### config.mk
export PLATFORM = ihp-sg13g2
export DESIGN_NAME = accelerator_tensor_matrix_product_engine
export DESIGN_NICKNAME = d
export VERILOG_FILES = /design/src/rtl/accelerator_tensor_matrix_product_engine_pkg.sv /design/src/rtl/accelerator_tensor_matrix_product_engine_mac.sv /design/src/rtl/accelerator_tensor_matrix_product_engine.sv
export SDC_FILE = /design/constraint.sdc
export NUM_CORES = 2
export LEC_CHECK = 0
export BUFFER_PORTS_ARGS = -buffer_cell sg13g2_buf_2
export CAP_MARGIN = 20
export CORE_ASPECT_RATIO = 0.7
export CORE_UTILIZATION = 50
export CTS_CLUSTER_DIAMETER = 150
export CTS_CLUSTER_SIZE = 4
export DETAILED_ROUTE_END_ITERATION = 6
export PLACE_DENSITY_LB_ADDON = 0.25
export SLEW_MARGIN = 40
export SYNTH_ARGS = -nofsm -noshare
export SYNTH_HDL_FRONTEND = slang
export SYNTH_HIERARCHICAL = 1
export SYNTH_SLANG_ARGS = --single-unit
export TNS_END_PERCENT = 20
### constraint.sdc
create_clock -name CLK -period 16.47 [get_ports CLK]
set_input_delay 1.647 -clock CLK [delete_from_list [all_inputs] [get_ports CLK]]
set_output_delay 1.647 -clock CLK [all_outputs]
set_load 0.01 [all_outputs]
### src/rtl/accelerator_tensor_matrix_product_engine_pkg.sv
// Shared definitions for the tensor-by-matrix product engine: FSM state
// encoding, single-bit constants, index-width helper and the saturating
// narrowing used on the accumulator output.
package accelerator_tensor_matrix_product_engine_pkg;

  typedef enum logic [2:0] {
    ST_IDLE    = 3'd0,
    ST_LOAD    = 3'd1,
    ST_COMPUTE = 3'd2,
    ST_OUTPUT  = 3'd3,
    ST_DONE    = 3'd4
  } state_t;

  localparam logic ZERO = 1'b0;
  localparam logic ONE  = 1'b1;

  // Bits needed to index n entries (at least one bit).
  function automatic int idx_width(input int n);
    return (n <= 1) ? 1 : $clog2(n);
  endfunction

  // Clamp a signed value into the range of a signed 'width'-bit word.
  function automatic logic signed [63:0] saturate(input logic signed [63:0] value,
                                                  input int width);
    logic signed [63:0] max_v;
    logic signed [63:0] min_v;
    max_v = (64'sd1 <<< (width - 1)) - 64'sd1;
    min_v = -(64'sd1 <<< (width - 1));
    if (value > max_v) return max_v;
    else if (value < min_v) return min_v;
    else return value;
  endfunction

endpackage

### src/rtl/accelerator_tensor_matrix_product_engine_mac.sv
// Signed multiply-accumulate for the product engine. The accumulator keeps
// full precision; result_next is the value the accumulator would hold after
// this cycle's product, rescaled by FRACTION_SIZE and saturated to DATA_SIZE,
// so the caller can register the finished element on the last k cycle.
module accelerator_tensor_mac
  import accelerator_tensor_matrix_product_engine_pkg::*;
#(
  parameter int DATA_SIZE     = 16,
  parameter int FRACTION_SIZE = 8,
  parameter int MAX_K         = 4
) (
  input  logic                 clk,
  input  logic                 rst_n,
  input  logic                 clear,
  input  logic                 enable,
  input  logic [DATA_SIZE-1:0] op_a,
  input  logic [DATA_SIZE-1:0] op_b,
  output logic [DATA_SIZE-1:0] result_next
);

  localparam int PROD_W = 2 * DATA_SIZE;
  localparam int ACC_W  = PROD_W + idx_width(MAX_K);

  logic signed [PROD_W-1:0] product;
  logic signed [ACC_W-1:0]  acc;
  logic signed [ACC_W-1:0]  acc_next;
  logic signed [ACC_W-1:0]  shifted;

  // Full-precision product, running sum and rescaled/saturated view of it.
  always_comb begin
    product     = PROD_W'($signed(op_a)) * PROD_W'($signed(op_b));
    acc_next    = acc + ACC_W'(product);
    shifted     = acc_next >>> FRACTION_SIZE;
    result_next = DATA_SIZE'(saturate(64'(shifted), DATA_SIZE));
  end

  // Accumulator: clear has priority so every element starts from zero.
  always_ff @(posedge clk or negedge rst_n) begin
    if (!rst_n)      acc <= '0;
    else if (clear)  acc <= '0;
    else if (enable) acc <= acc_next;
  end

endmodule

### src/rtl/accelerator_tensor_matrix_product_engine.sv
// Tensor-by-matrix product engine: C[i][j][l] = sum_k A[i][j][k] * B[k][l].
// A (i,j,k order) and B (k,l order) are streamed into local buffers, then one
// MAC produces C serially in i,j,l order with wrap markers.
//
// Handshake: START is a one-cycle request sampled only in IDLE; sizes are
// captured on that cycle. DATA_*_IN_ENABLE are plain valid strobes with no
// backpressure: an element is taken on every enabled cycle in LOAD until its
// buffer is full, later strobes are dropped. DATA_OUT_ENABLE marks the single
// cycle on which DATA_OUT and the I/J/K markers describe a new C element.
module accelerator_tensor_matrix_product_engine
  import accelerator_tensor_matrix_product_engine_pkg::*;
#(
  parameter int DATA_SIZE     = 16,
  parameter int FRACTION_SIZE = 8,
  parameter int MAX_I         = 4,
  parameter int MAX_J         = 4,
  parameter int MAX_K         = 4,
  parameter int MAX_L         = 4
) (
  input  logic                 CLK,
  input  logic                 RST,
  input  logic                 START,
  output logic                 READY,
  output logic                 ERROR,
  input  logic [DATA_SIZE-1:0] SIZE_I_IN,
  input  logic [DATA_SIZE-1:0] SIZE_J_IN,
  input  logic [DATA_SIZE-1:0] SIZE_K_IN,
  input  logic [DATA_SIZE-1:0] SIZE_L_IN,
  input  logic                 DATA_A_IN_ENABLE,
  input  logic [DATA_SIZE-1:0] DATA_A_IN,
  input  logic                 DATA_B_IN_ENABLE,
  input  logic [DATA_SIZE-1:0] DATA_B_IN,
  output logic                 DATA_OUT_ENABLE,
  output logic                 DATA_OUT_I_ENABLE,
  output logic                 DATA_OUT_J_ENABLE,
  output logic                 DATA_OUT_K_ENABLE,
  output logic [DATA_SIZE-1:0] DATA_OUT,
  output logic [2:0]           fsm_state
);

  localparam int A_DEPTH = MAX_I * MAX_J * MAX_K;
  localparam int B_DEPTH = MAX_K * MAX_L;
  localparam int AAW     = idx_width(A_DEPTH);
  localparam int BAW     = idx_width(B_DEPTH);
  localparam int CW      = idx_width(A_DEPTH + B_DEPTH + 1);

  state_t state;

  logic [CW-1:0] size_i, size_j, size_k, size_l;
  logic [CW-1:0] a_cnt, b_cnt, a_cnt_next, b_cnt_next, a_total, b_total;
  logic [CW-1:0] i_cnt, j_cnt, k_cnt, l_cnt;
  logic [AAW-1:0] a_idx;
  logic [BAW-1:0] b_idx;
  logic a_wr, b_wr, load_done, size_ok;
  logic i_last, j_last, k_last, l_last;
  logic [DATA_SIZE-1:0] op_a, op_b, mac_result;
  logic mac_clear, mac_enable;

  logic [DATA_SIZE-1:0] a_mem [0:(1<<AAW)-1];
  logic [DATA_SIZE-1:0] b_mem [0:(1<<BAW)-1];

  // Size validation, buffer fill bookkeeping, operand addressing and wrap flags.
  always_comb begin
    size_ok = (SIZE_I_IN != '0) && (SIZE_I_IN <= DATA_SIZE'(MAX_I)) &&
              (SIZE_J_IN != '0) && (SIZE_J_IN <= DATA_SIZE'(MAX_J)) &&
              (SIZE_K_IN != '0) && (SIZE_K_IN <= DATA_SIZE'(MAX_K)) &&
              (SIZE_L_IN != '0) && (SIZE_L_IN <= DATA_SIZE'(MAX_L));
    a_total    = size_i * size_j * size_k;
    b_total    = size_k * size_l;
    a_wr       = (state == ST_LOAD) && DATA_A_IN_ENABLE && (a_cnt < a_total);
    b_wr       = (state == ST_LOAD) && DATA_B_IN_ENABLE && (b_cnt < b_total);
    a_cnt_next = a_cnt + CW'(a_wr);
    b_cnt_next = b_cnt + CW'(b_wr);
    load_done  = (a_cnt_next == a_total) && (b_cnt_next == b_total);
    a_idx      = AAW'((i_cnt * size_j + j_cnt) * size_k + k_cnt);
    b_idx      = BAW'(k_cnt * size_l + l_cnt);
    op_a       = a_mem[a_idx];
    op_b       = b_mem[b_idx];
    i_last     = (i_cnt == size_i - CW'(1));
    j_last     = (j_cnt == size_j - CW'(1));
    k_last     = (k_cnt == size_k - CW'(1));
    l_last     = (l_cnt == size_l - CW'(1));
    mac_clear  = (state != ST_COMPUTE);
    mac_enable = (state == ST_COMPUTE);
    fsm_state  = state;
  end

  // Operand buffers; contents are meaningless until loaded, so no reset.
  always_ff @(posedge CLK) begin
    if (a_wr) a_mem[AAW'(a_cnt)] <= DATA_A_IN;
    if (b_wr) b_mem[BAW'(b_cnt)] <= DATA_B_IN;
  end

  accelerator_tensor_mac #(
    .DATA_SIZE     (DATA_SIZE),
    .FRACTION_SIZE (FRACTION_SIZE),
    .MAX_K         (MAX_K)
  ) u_mac (
    .clk         (CLK),
    .rst_n       (RST),
    .clear       (mac_clear),
    .enable      (mac_enable),
    .op_a        (op_a),
    .op_b        (op_b),
    .result_next (mac_result)
  );

  // Control FSM with registered pulse outputs and index counters.
  always_ff @(posedge CLK or negedge RST) begin
    if (!RST) begin
      state             <= ST_IDLE;
      READY             <= ZERO;
      ERROR             <= ZERO;
      DATA_OUT_ENABLE   <= ZERO;
      DATA_OUT_I_ENABLE <= ZERO;
      DATA_OUT_J_ENABLE <= ZERO;
      DATA_OUT_K_ENABLE <= ZERO;
      DATA_OUT          <= '0;
      size_i <= '0; size_j <= '0; size_k <= '0; size_l <= '0;
      a_cnt  <= '0; b_cnt  <= '0;
      i_cnt  <= '0; j_cnt  <= '0; k_cnt  <= '0; l_cnt  <= '0;
    end else begin
      READY             <= ZERO;
      ERROR             <= ZERO;
      DATA_OUT_ENABLE   <= ZERO;
      DATA_OUT_I_ENABLE <= ZERO;
      DATA_OUT_J_ENABLE <= ZERO;
      DATA_OUT_K_ENABLE <= ZERO;
      case (state)
        ST_IDLE: begin
          if (START) begin
            if (size_ok) begin
              size_i <= CW'(SIZE_I_IN);
              size_j <= CW'(SIZE_J_IN);
              size_k <= CW'(SIZE_K_IN);
              size_l <= CW'(SIZE_L_IN);
              a_cnt  <= '0; b_cnt <= '0;
              i_cnt  <= '0; j_cnt <= '0; k_cnt <= '0; l_cnt <= '0;
              state  <= ST_LOAD;
            end else begin
              ERROR <= ONE;
            end
          end
        end
        ST_LOAD: begin
          a_cnt <= a_cnt_next;
          b_cnt <= b_cnt_next;
          if (load_done) state <= ST_COMPUTE;
        end
        ST_COMPUTE: begin
          if (k_last) begin
            k_cnt             <= '0;
            DATA_OUT          <= mac_result;
            DATA_OUT_ENABLE   <= ONE;
            DATA_OUT_K_ENABLE <= l_last;
            DATA_OUT_J_ENABLE <= l_last && j_last;
            DATA_OUT_I_ENABLE <= l_last && j_last && i_last;
            state             <= ST_OUTPUT;
          end else begin
            k_cnt <= k_cnt + CW'(1);
          end
        end
        ST_OUTPUT: begin
          if (!l_last) begin
            l_cnt <= l_cnt + CW'(1);
            state <= ST_COMPUTE;
          end else begin
            l_cnt <= '0;
            if (!j_last) begin
              j_cnt <= j_cnt + CW'(1);
              state <= ST_COMPUTE;
            end else begin
              j_cnt <= '0;
              if (!i_last) begin
                i_cnt <= i_cnt + CW'(1);
                state <= ST_COMPUTE;
              end else begin
                i_cnt <= '0;
                READY <= ONE;
                state <= ST_DONE;
              end
            end
          end
        end
        ST_DONE: state <= ST_IDLE;
        default: state <= ST_IDLE;
      endcase
    end
  end

endmodule

Word-level counts from Yosys, hierarchy flattened
Memories as Yosys holds them, arrays and structs flattened.
Index checks and enable logic that the tools add are counted.
Widths: inputs -> output; s select.
- $add $sub $neg: 14
- multipliers: 7
- $lt $le $gt $ge: 8
- eq/ne operators: 16
- multiplexer cells: 46
- reductions and logical operators: 31
- operator list (kind ; number):
    $pmux 7 s2 ; 6
    $mux 34 ; 2
    $le 16x3->1 const B ; 4
    $reduce_bool 16->1 ; 4
    $mux 7 ; 9
    $eq 7x7->1 ; 6
    $add 34x32->34 ; 1
    $mul 16x16->32 ; 1
    $mux 16 ; 2
    $add 7x1->7 const B ; 4
    $mul 7x7->7 ; 4
    $sub 7x1->7 const B ; 4
    $gt 26x16->1 const B ; 1
    $lt 26x16->1 const B ; 1
    $mux 3 ; 7
    $mux 1 ; 19
    $add 7x1->7 ; 2
    $logic_and 1x1->1 ; 14
    $lt 7x7->1 ; 2
    $ne 2x2->1 const B ; 6
    $pmux 3 s4 ; 1
    $reduce_and 3->1 ; 4
    $reduce_and 4->1 ; 2
    $reduce_bool 2->1 ; 4
    other kinds (11) ; 12
- bits in registers: 129
- RAM bits: 1280
- word-level logic and storage cells: 143
- memories: 2
- memories (name ; words ; width ; rd ports ; clocked after Yosys merged registers in ; write ports ; line ; RTL):
    a_mem ; 64 ; 16 ; 1 ; 0 ; 1 ; accelerator_tensor_matrix_product_engine.sv:59 ; logic [DATA_SIZE-1:0] a_mem [0:(1<<AAW)-1];
    b_mem ; 16 ; 16 ; 1 ; 0 ; 1 ; accelerator_tensor_matrix_product_engine.sv:60 ; logic [DATA_SIZE-1:0] b_mem [0:(1<<BAW)-1];

Depth between registers and ports, before layout
- word-level depth: 11
- depth in mapped cells: 62
- depth with buffers taken out: 44

Modules after synthesis
The synthesis kept the hierarchy.
- by module, submodules not included (module ; times used ; cells an instance ; area an instance (µm²) ; sequential area each (µm²)):
    accelerator_tensor_matrix_product_engine ; 1 ; 5126 ; 129975.2 ; 67359.6
    accelerator_tensor_mac ; 1 ; 3134 ; 32909.9 ; 1665.6

Worst setup path before layout
No wires, ideal clock.
- path kind: register to register
- from: register size_j[0]
- to: register DATA_OUT[14]
- setup time: 122 ps
- arrival time: 6770 ps
- required time: 16348 ps
- path slack: 9579 ps
- cell stages (with the launch flop): 53
- cell sequence: dfrbpq_1 -> buf_4 -> buf_4 -> buf_4 -> nand2_1 -> xor2_1 -> xnor2_1 -> xnor2_1 -> xnor2_1 -> buf_2 -> a21oi_1 -> or3_1 -> and4_1 -> nor2_1 -> xor2_1 -> xnor2_1 -> xnor2_1 -> buf_2 -> (+17 left out) -> nand2_1 -> a221oi_1 -> o21ai_1 -> nand2_2 -> a221oi_1 -> o21ai_1 -> a221oi_1 -> a21oi_2 -> a21o_1 -> buf_4 -> a21o_1 -> nor4_2 -> xnor2_1 -> buf_8 -> buf_16 -> a21o_1 -> o21ai_1 -> mux2_1
- cells in the longest elaborated chain, start to end: 10
- RTL lines (item ; line ; RTL):
    start, declared ; accelerator_tensor_matrix_product_engine.sv:49 ; logic [CW-1:0] size_i, size_j, size_k, size_l;
    start signal, assigned ; accelerator_tensor_matrix_product_engine.sv:134 ; size_j <= CW'(SIZE_J_IN);
    $mul 7x7->7 * ; accelerator_tensor_matrix_product_engine.sv:75 ; a_idx = AAW'((i_cnt * size_j + j_cnt) * size_k + k_cnt);
    $add 7x7->7 * ; accelerator_tensor_matrix_product_engine.sv:75 ;
    $mul 7x7->6 * ; accelerator_tensor_matrix_product_engine.sv:75 ;
    $add 6x6->6 * ; accelerator_tensor_matrix_product_engine.sv:75 ;
    $mem_v2 64x16 * ; -- ;
    via op_a[6] ; accelerator_tensor_matrix_product_engine.sv:56 ; logic [DATA_SIZE-1:0] op_a, op_b, mac_result;
    $mul 16x16->32 * ; accelerator_tensor_matrix_product_engine_mac.sv:31 ; product = PROD_W'($signed(op_a)) * PROD_W'($signed(op_b));
    $add 34x32->34 * ; accelerator_tensor_matrix_product_engine_mac.sv:32 ; acc_next = acc + ACC_W'(product);
    $lt 26x16->1 ; accelerator_tensor_matrix_product_engine_pkg.sv:30 ; else if (value < min_v) return min_v;
    $mux 16 ; accelerator_tensor_matrix_product_engine_pkg.sv:30 ;
    $mux 16 * ; accelerator_tensor_matrix_product_engine_pkg.sv:29 ; if (value > max_v) return max_v;
    via mac_result[14] ; accelerator_tensor_matrix_product_engine.sv:56 ;
    end signal, assigned ; accelerator_tensor_matrix_product_engine.sv:153 ; DATA_OUT <= mac_result;
    end, declared ; accelerator_tensor_matrix_product_engine.sv:37 ; output logic [DATA_SIZE-1:0] DATA_OUT,
Mark *: on every way through the listed nets, which the timed path passes. The rest lies on a longest branch.
A chain may end at the register's enable or synchronous reset.

Worst setup path after layout
- from: register i_cnt[0]
- to: register DATA_OUT[4]
- cells in the longest elaborated chain, start to end: 10
- RTL lines (item ; line ; RTL):
    start, declared ; accelerator_tensor_matrix_product_engine.sv:51 ; logic [CW-1:0] i_cnt, j_cnt, k_cnt, l_cnt;
    start signal, assigned ; accelerator_tensor_matrix_product_engine.sv:175 ; i_cnt <= i_cnt + CW'(1);
    $mul 7x7->7 * ; accelerator_tensor_matrix_product_engine.sv:75 ;
    $add 7x7->7 * ; accelerator_tensor_matrix_product_engine.sv:75 ;
    $mul 7x7->6 * ; accelerator_tensor_matrix_product_engine.sv:75 ;
    $add 6x6->6 * ; accelerator_tensor_matrix_product_engine.sv:75 ;
    $mem_v2 64x16 * ; -- ;
    via op_a[9] ; accelerator_tensor_matrix_product_engine.sv:56 ;
    $mul 16x16->32 * ; accelerator_tensor_matrix_product_engine_mac.sv:31 ;
    $add 34x32->34 * ; accelerator_tensor_matrix_product_engine_mac.sv:32 ;
    $lt 26x16->1 ; accelerator_tensor_matrix_product_engine_pkg.sv:30 ;
    $mux 16 ; accelerator_tensor_matrix_product_engine_pkg.sv:30 ;
    $mux 16 * ; accelerator_tensor_matrix_product_engine_pkg.sv:29 ;
    via mac_result[4] ; accelerator_tensor_matrix_product_engine.sv:56 ;
Marks and branches as above.

==> insert_results.sql <==
INSERT INTO impl_metrics (metric_group, metric, value, unit) VALUES
('status', 'outcome', 'complete, but fails checks', ''),
('status', 'violations', 'fanout limit', ''),
('flow_run', 'number_of_violations_of_the_max_capacitance_limit', '0', ''),
('floorplanning', 'boundaryPins', '126', ''),
('detailed_routing', 'post-route-drc-count', '0', ''),
('cts', 'clk_latency', '0.46', 'ns'),
('timing', 'max_slew_margin', '60.57', '%'),
('power_and_ir_drop', 'internal-power', '0.008734', 'W'),
('detailed_routing', 'final_antenna_net_count', '0', ''),
('floorplanning', 'chipWidth', '717.2', 'um'),
('grt', 'grt_max_degree', '17', ''),
('cts', 'number_of_buffers_inserted_by_post_cts_setup_repair', '0', ''),
('cts', 'clock_sink_count', '1409', ''),
('critical_path', 'cp_top_family', 'XOR/XNOR gates', ''),
('detailed_routing', 'post_drt_via_cell_ratio', '6.427', ''),
('final_layout', 'fill_cells', '15840', ''),
('timing', 'skew', '0.02597', 'ns'),
('synth', 'synthesis.yosys.warnings', '4', ''),
('critical_path', 'cpPeakStageDelay', '0.42', 'ns'),
('power_and_ir_drop', 'power.density', '54.81', 'nW/um^2'),
('power_and_ir_drop', 'p_sw_share', '15.27', '%'),
('synth', 'synth.avg_cell_area', '19.72', 'um^2'),
('placed_design', 'placed_cells_incl_taps', '9505', ''),
('floorplanning', 'core_region_area', '322100', 'um^2'),
('timing', 'setup_repair_after_global_routing_missed_its_margin', 'false', ''),
('grt', 'antenna_found_initial', '4', ''),
('synth', 'synth.top_cells.by_count', 'dfrbpq_1 (1409), mux2_1 (1345), nand2_1 (658)', ''),
('power_and_ir_drop', 'power.net_switching', '0.001576', 'W'),
('final_layout', 'multi_input_comb_area', '81140', 'um^2'),
('synth', 'top_cells_by_area_in_the_synthesized_netlist', 'dfrbpq_1 (42%), mux2_1 (15%), mux4_1 (9.7%)', ''),
('cts', 'tritoncts', 'built', ''),
('critical_path', 'critical_path.slowest_cell', 'xnor2_1', ''),
('cts', 'cts-htree-levels', '6', ''),
('detailed_routing', 'firstDrtPassIters', '5', ''),
('floorplanning', 'rows', '125', ''),
('floorplanning', 'floorplan.initialDensity', '50.58', '%'),
('timing', 'fin_hold_ws', '0.3022', 'ns'),
('critical_path', 'timing.setup.critical_path_class', 'flop to flop', ''),
('final_layout', 'seq_area', '69030', 'um^2'),
('placed_design', 'placement.io_buffers', '125', ''),
('final_layout', 'layout-drive-gt1-share', '6.889', '%'),
('critical_path', 'worstSetupStartpointType', 'flop', ''),
('synth', 'yosysSeqAreaShare', '42.38', '%'),
('floorplanning', 'die_height', '512.5', 'um'),
('floorplanning', 'dieArea', '367600', 'um^2'),
('synth', 'synth_area_leader_cell', 'dfrbpq_1', ''),
('grt', 'grt_usage', '11.63', '%'),
('timing', 'fin_crit_sh', '61.66', '%'),
('synth', 'synth_ff_type', 'dfrbpq_1', ''),
('final_layout', 'net_count_of_the_finished_layout', '10040', ''),
('power_and_ir_drop', 'static-leakage-power', '9748', 'nW'),
('placed_design', 'gp_congestion', '0.5250', ''),
('timing', 'total_of_endpoints_with_negative_setup_slack_in_the_final_report', '0', ''),
('timing', 'drv_fanout', '1', ''),
('detailed_routing', 'dr_total_vias', '64090', ''),
('power_and_ir_drop', 'share_seq_of_total_power', '44.9', '%'),
('power_and_ir_drop', 'pwr-share-clk', '54.2', '%'),
('timing', 'drv_slew', '0', ''),
('critical_path', 'required', '16.80', 'ns'),
('detailed_routing', 'post_drt_wl_per_cell', '34.36', 'um'),
('timing', 'hold_viol_final', '0', ''),
('placed_design', 'place.detailed.hpwl', '264000', 'um'),
('synth', 'synthesis.area', '162900', 'um^2'),
('timing', 'final_critical_path_time_including_i_o_delays_and_setup', '10.16', 'ns'),
('cts', 'cts-root-to-sink-buffers', '4', ''),
('critical_path', 'crit_path_max_fanout', '8', ''),
('synth', 'synth_top_area_share', '42.38', '%'),
('detailed_routing', 'drt-initial-drc-count', '3337', ''),
('power_and_ir_drop', 'vdd.ir_drop.worst', '0.002497', 'V'),
('timing', 'tightest_slew', '0.9886', 'ns'),
('final_layout', 'flow.area_growth_from_synthesis', '15.58', '%');
## area by class of cell
| type | instances | share of cell area [%] |
|---|---|---|
| diodes | 1 | 0.002891 |
| clock buffers | 465 | 11.20 |
| clock inverters | 2 | 0.006746 |
| inverters | 122 | 0.3547 |
| multi-input cells | 5756 | 43.10 |
| flip-flops and latches | 1409 | 36.66 |
| tie cells | 1280 | 4.934 |
| repair buffers | 938 | 3.736 |
## layer usage
metal | up-vias | track usage, % | routed length (um)
Metal2 | 30150 | 23.93 | 156200
Metal4 | 31 | 0.1457 | 7796
Metal5 | - | 0.07775 | 774
Metal3 | 1341 | 22.32 | 177900
Metal1 | 32570 | - | -
## cells by family after synthesis
family / synth area share, %
simple gates: 11.16
mux: 24.74
flops: 42.38
compound gates: 6.817
buf+inv: 7.806
xor+xnor: 7.102
other cells: 0.004456
## worst paths after layout
check / from / to / slack [ns] / cells after the start
setup / recovery: i_cnt[0] / DATA_OUT[4] / 6.31 / 52
hold / removal: size_j[6] / size_j[6] / 0.30 / 1
setup reg to reg: i_cnt[0] / DATA_OUT[4] / 6.31 / 52
hold reg to reg: size_j[6] / size_j[6] / 0.30 / 1
max in group asynchronous: RST / i_cnt[6] / 13.35 / 7
min in group asynchronous: RST / u_mac/acc[30] / 1.62 / 2
## power groups by stage
stage | sequential [W] | clock, W | combinational, W
3_3_place_gp | 0.00466 | 0 | 0.0000874
6_report | 0.00463 | 0.00559 | 0.0000953
4_1_cts | 0.00463 | 0.00559 | 0.0000892
2_1_floorplan | 0.00467 | 0 | 0.0000536
3_5_place_dp | 0.00466 | 0 | 0.0000888
5_1_grt | 0.00463 | 0.00575 | 0.000108
## stage by stage
step	cell area [um^2]	setup slack (ns)	utilization (%)	power, W
finish	188300	6.314	58.46	0.01032
global placement	167200	6.721	51.90	0.004752
floorplan	172200	9.579	-	0.004719
CTS	188300	6.383	58.46	0.01031
global route	188300	5.533	58.46	0.01049
detailed placement	167200	6.460	51.90	0.004754
## state kept, by name (all words and copies together) (netlist names), 16 cells and up
register   flops
a_mem       1024
b_mem        256
u_mac/acc     34
DATA_OUT      16
## cell usage in the layout (no fill, tap or decap), drive strengths merged
cell type  count
a22oi        118
buf         1403
xor2         208
nand2b        98
and3          35
dfrbpq      1409
antennanp      1
xnor2        589
or3           32
a21o         128
mux2        1347
inv          124
a221oi        65
a21oi        305
nor2b         86
nand2        700
tiehi       1280
nand3b        43
nand3        132
o21ai        492
or2          101
and4          19
nor4          43
nor2         415
nand4         85
and2         154
nor3         135
or4           10
mux4         416
(Power assumes the default switching activity.)
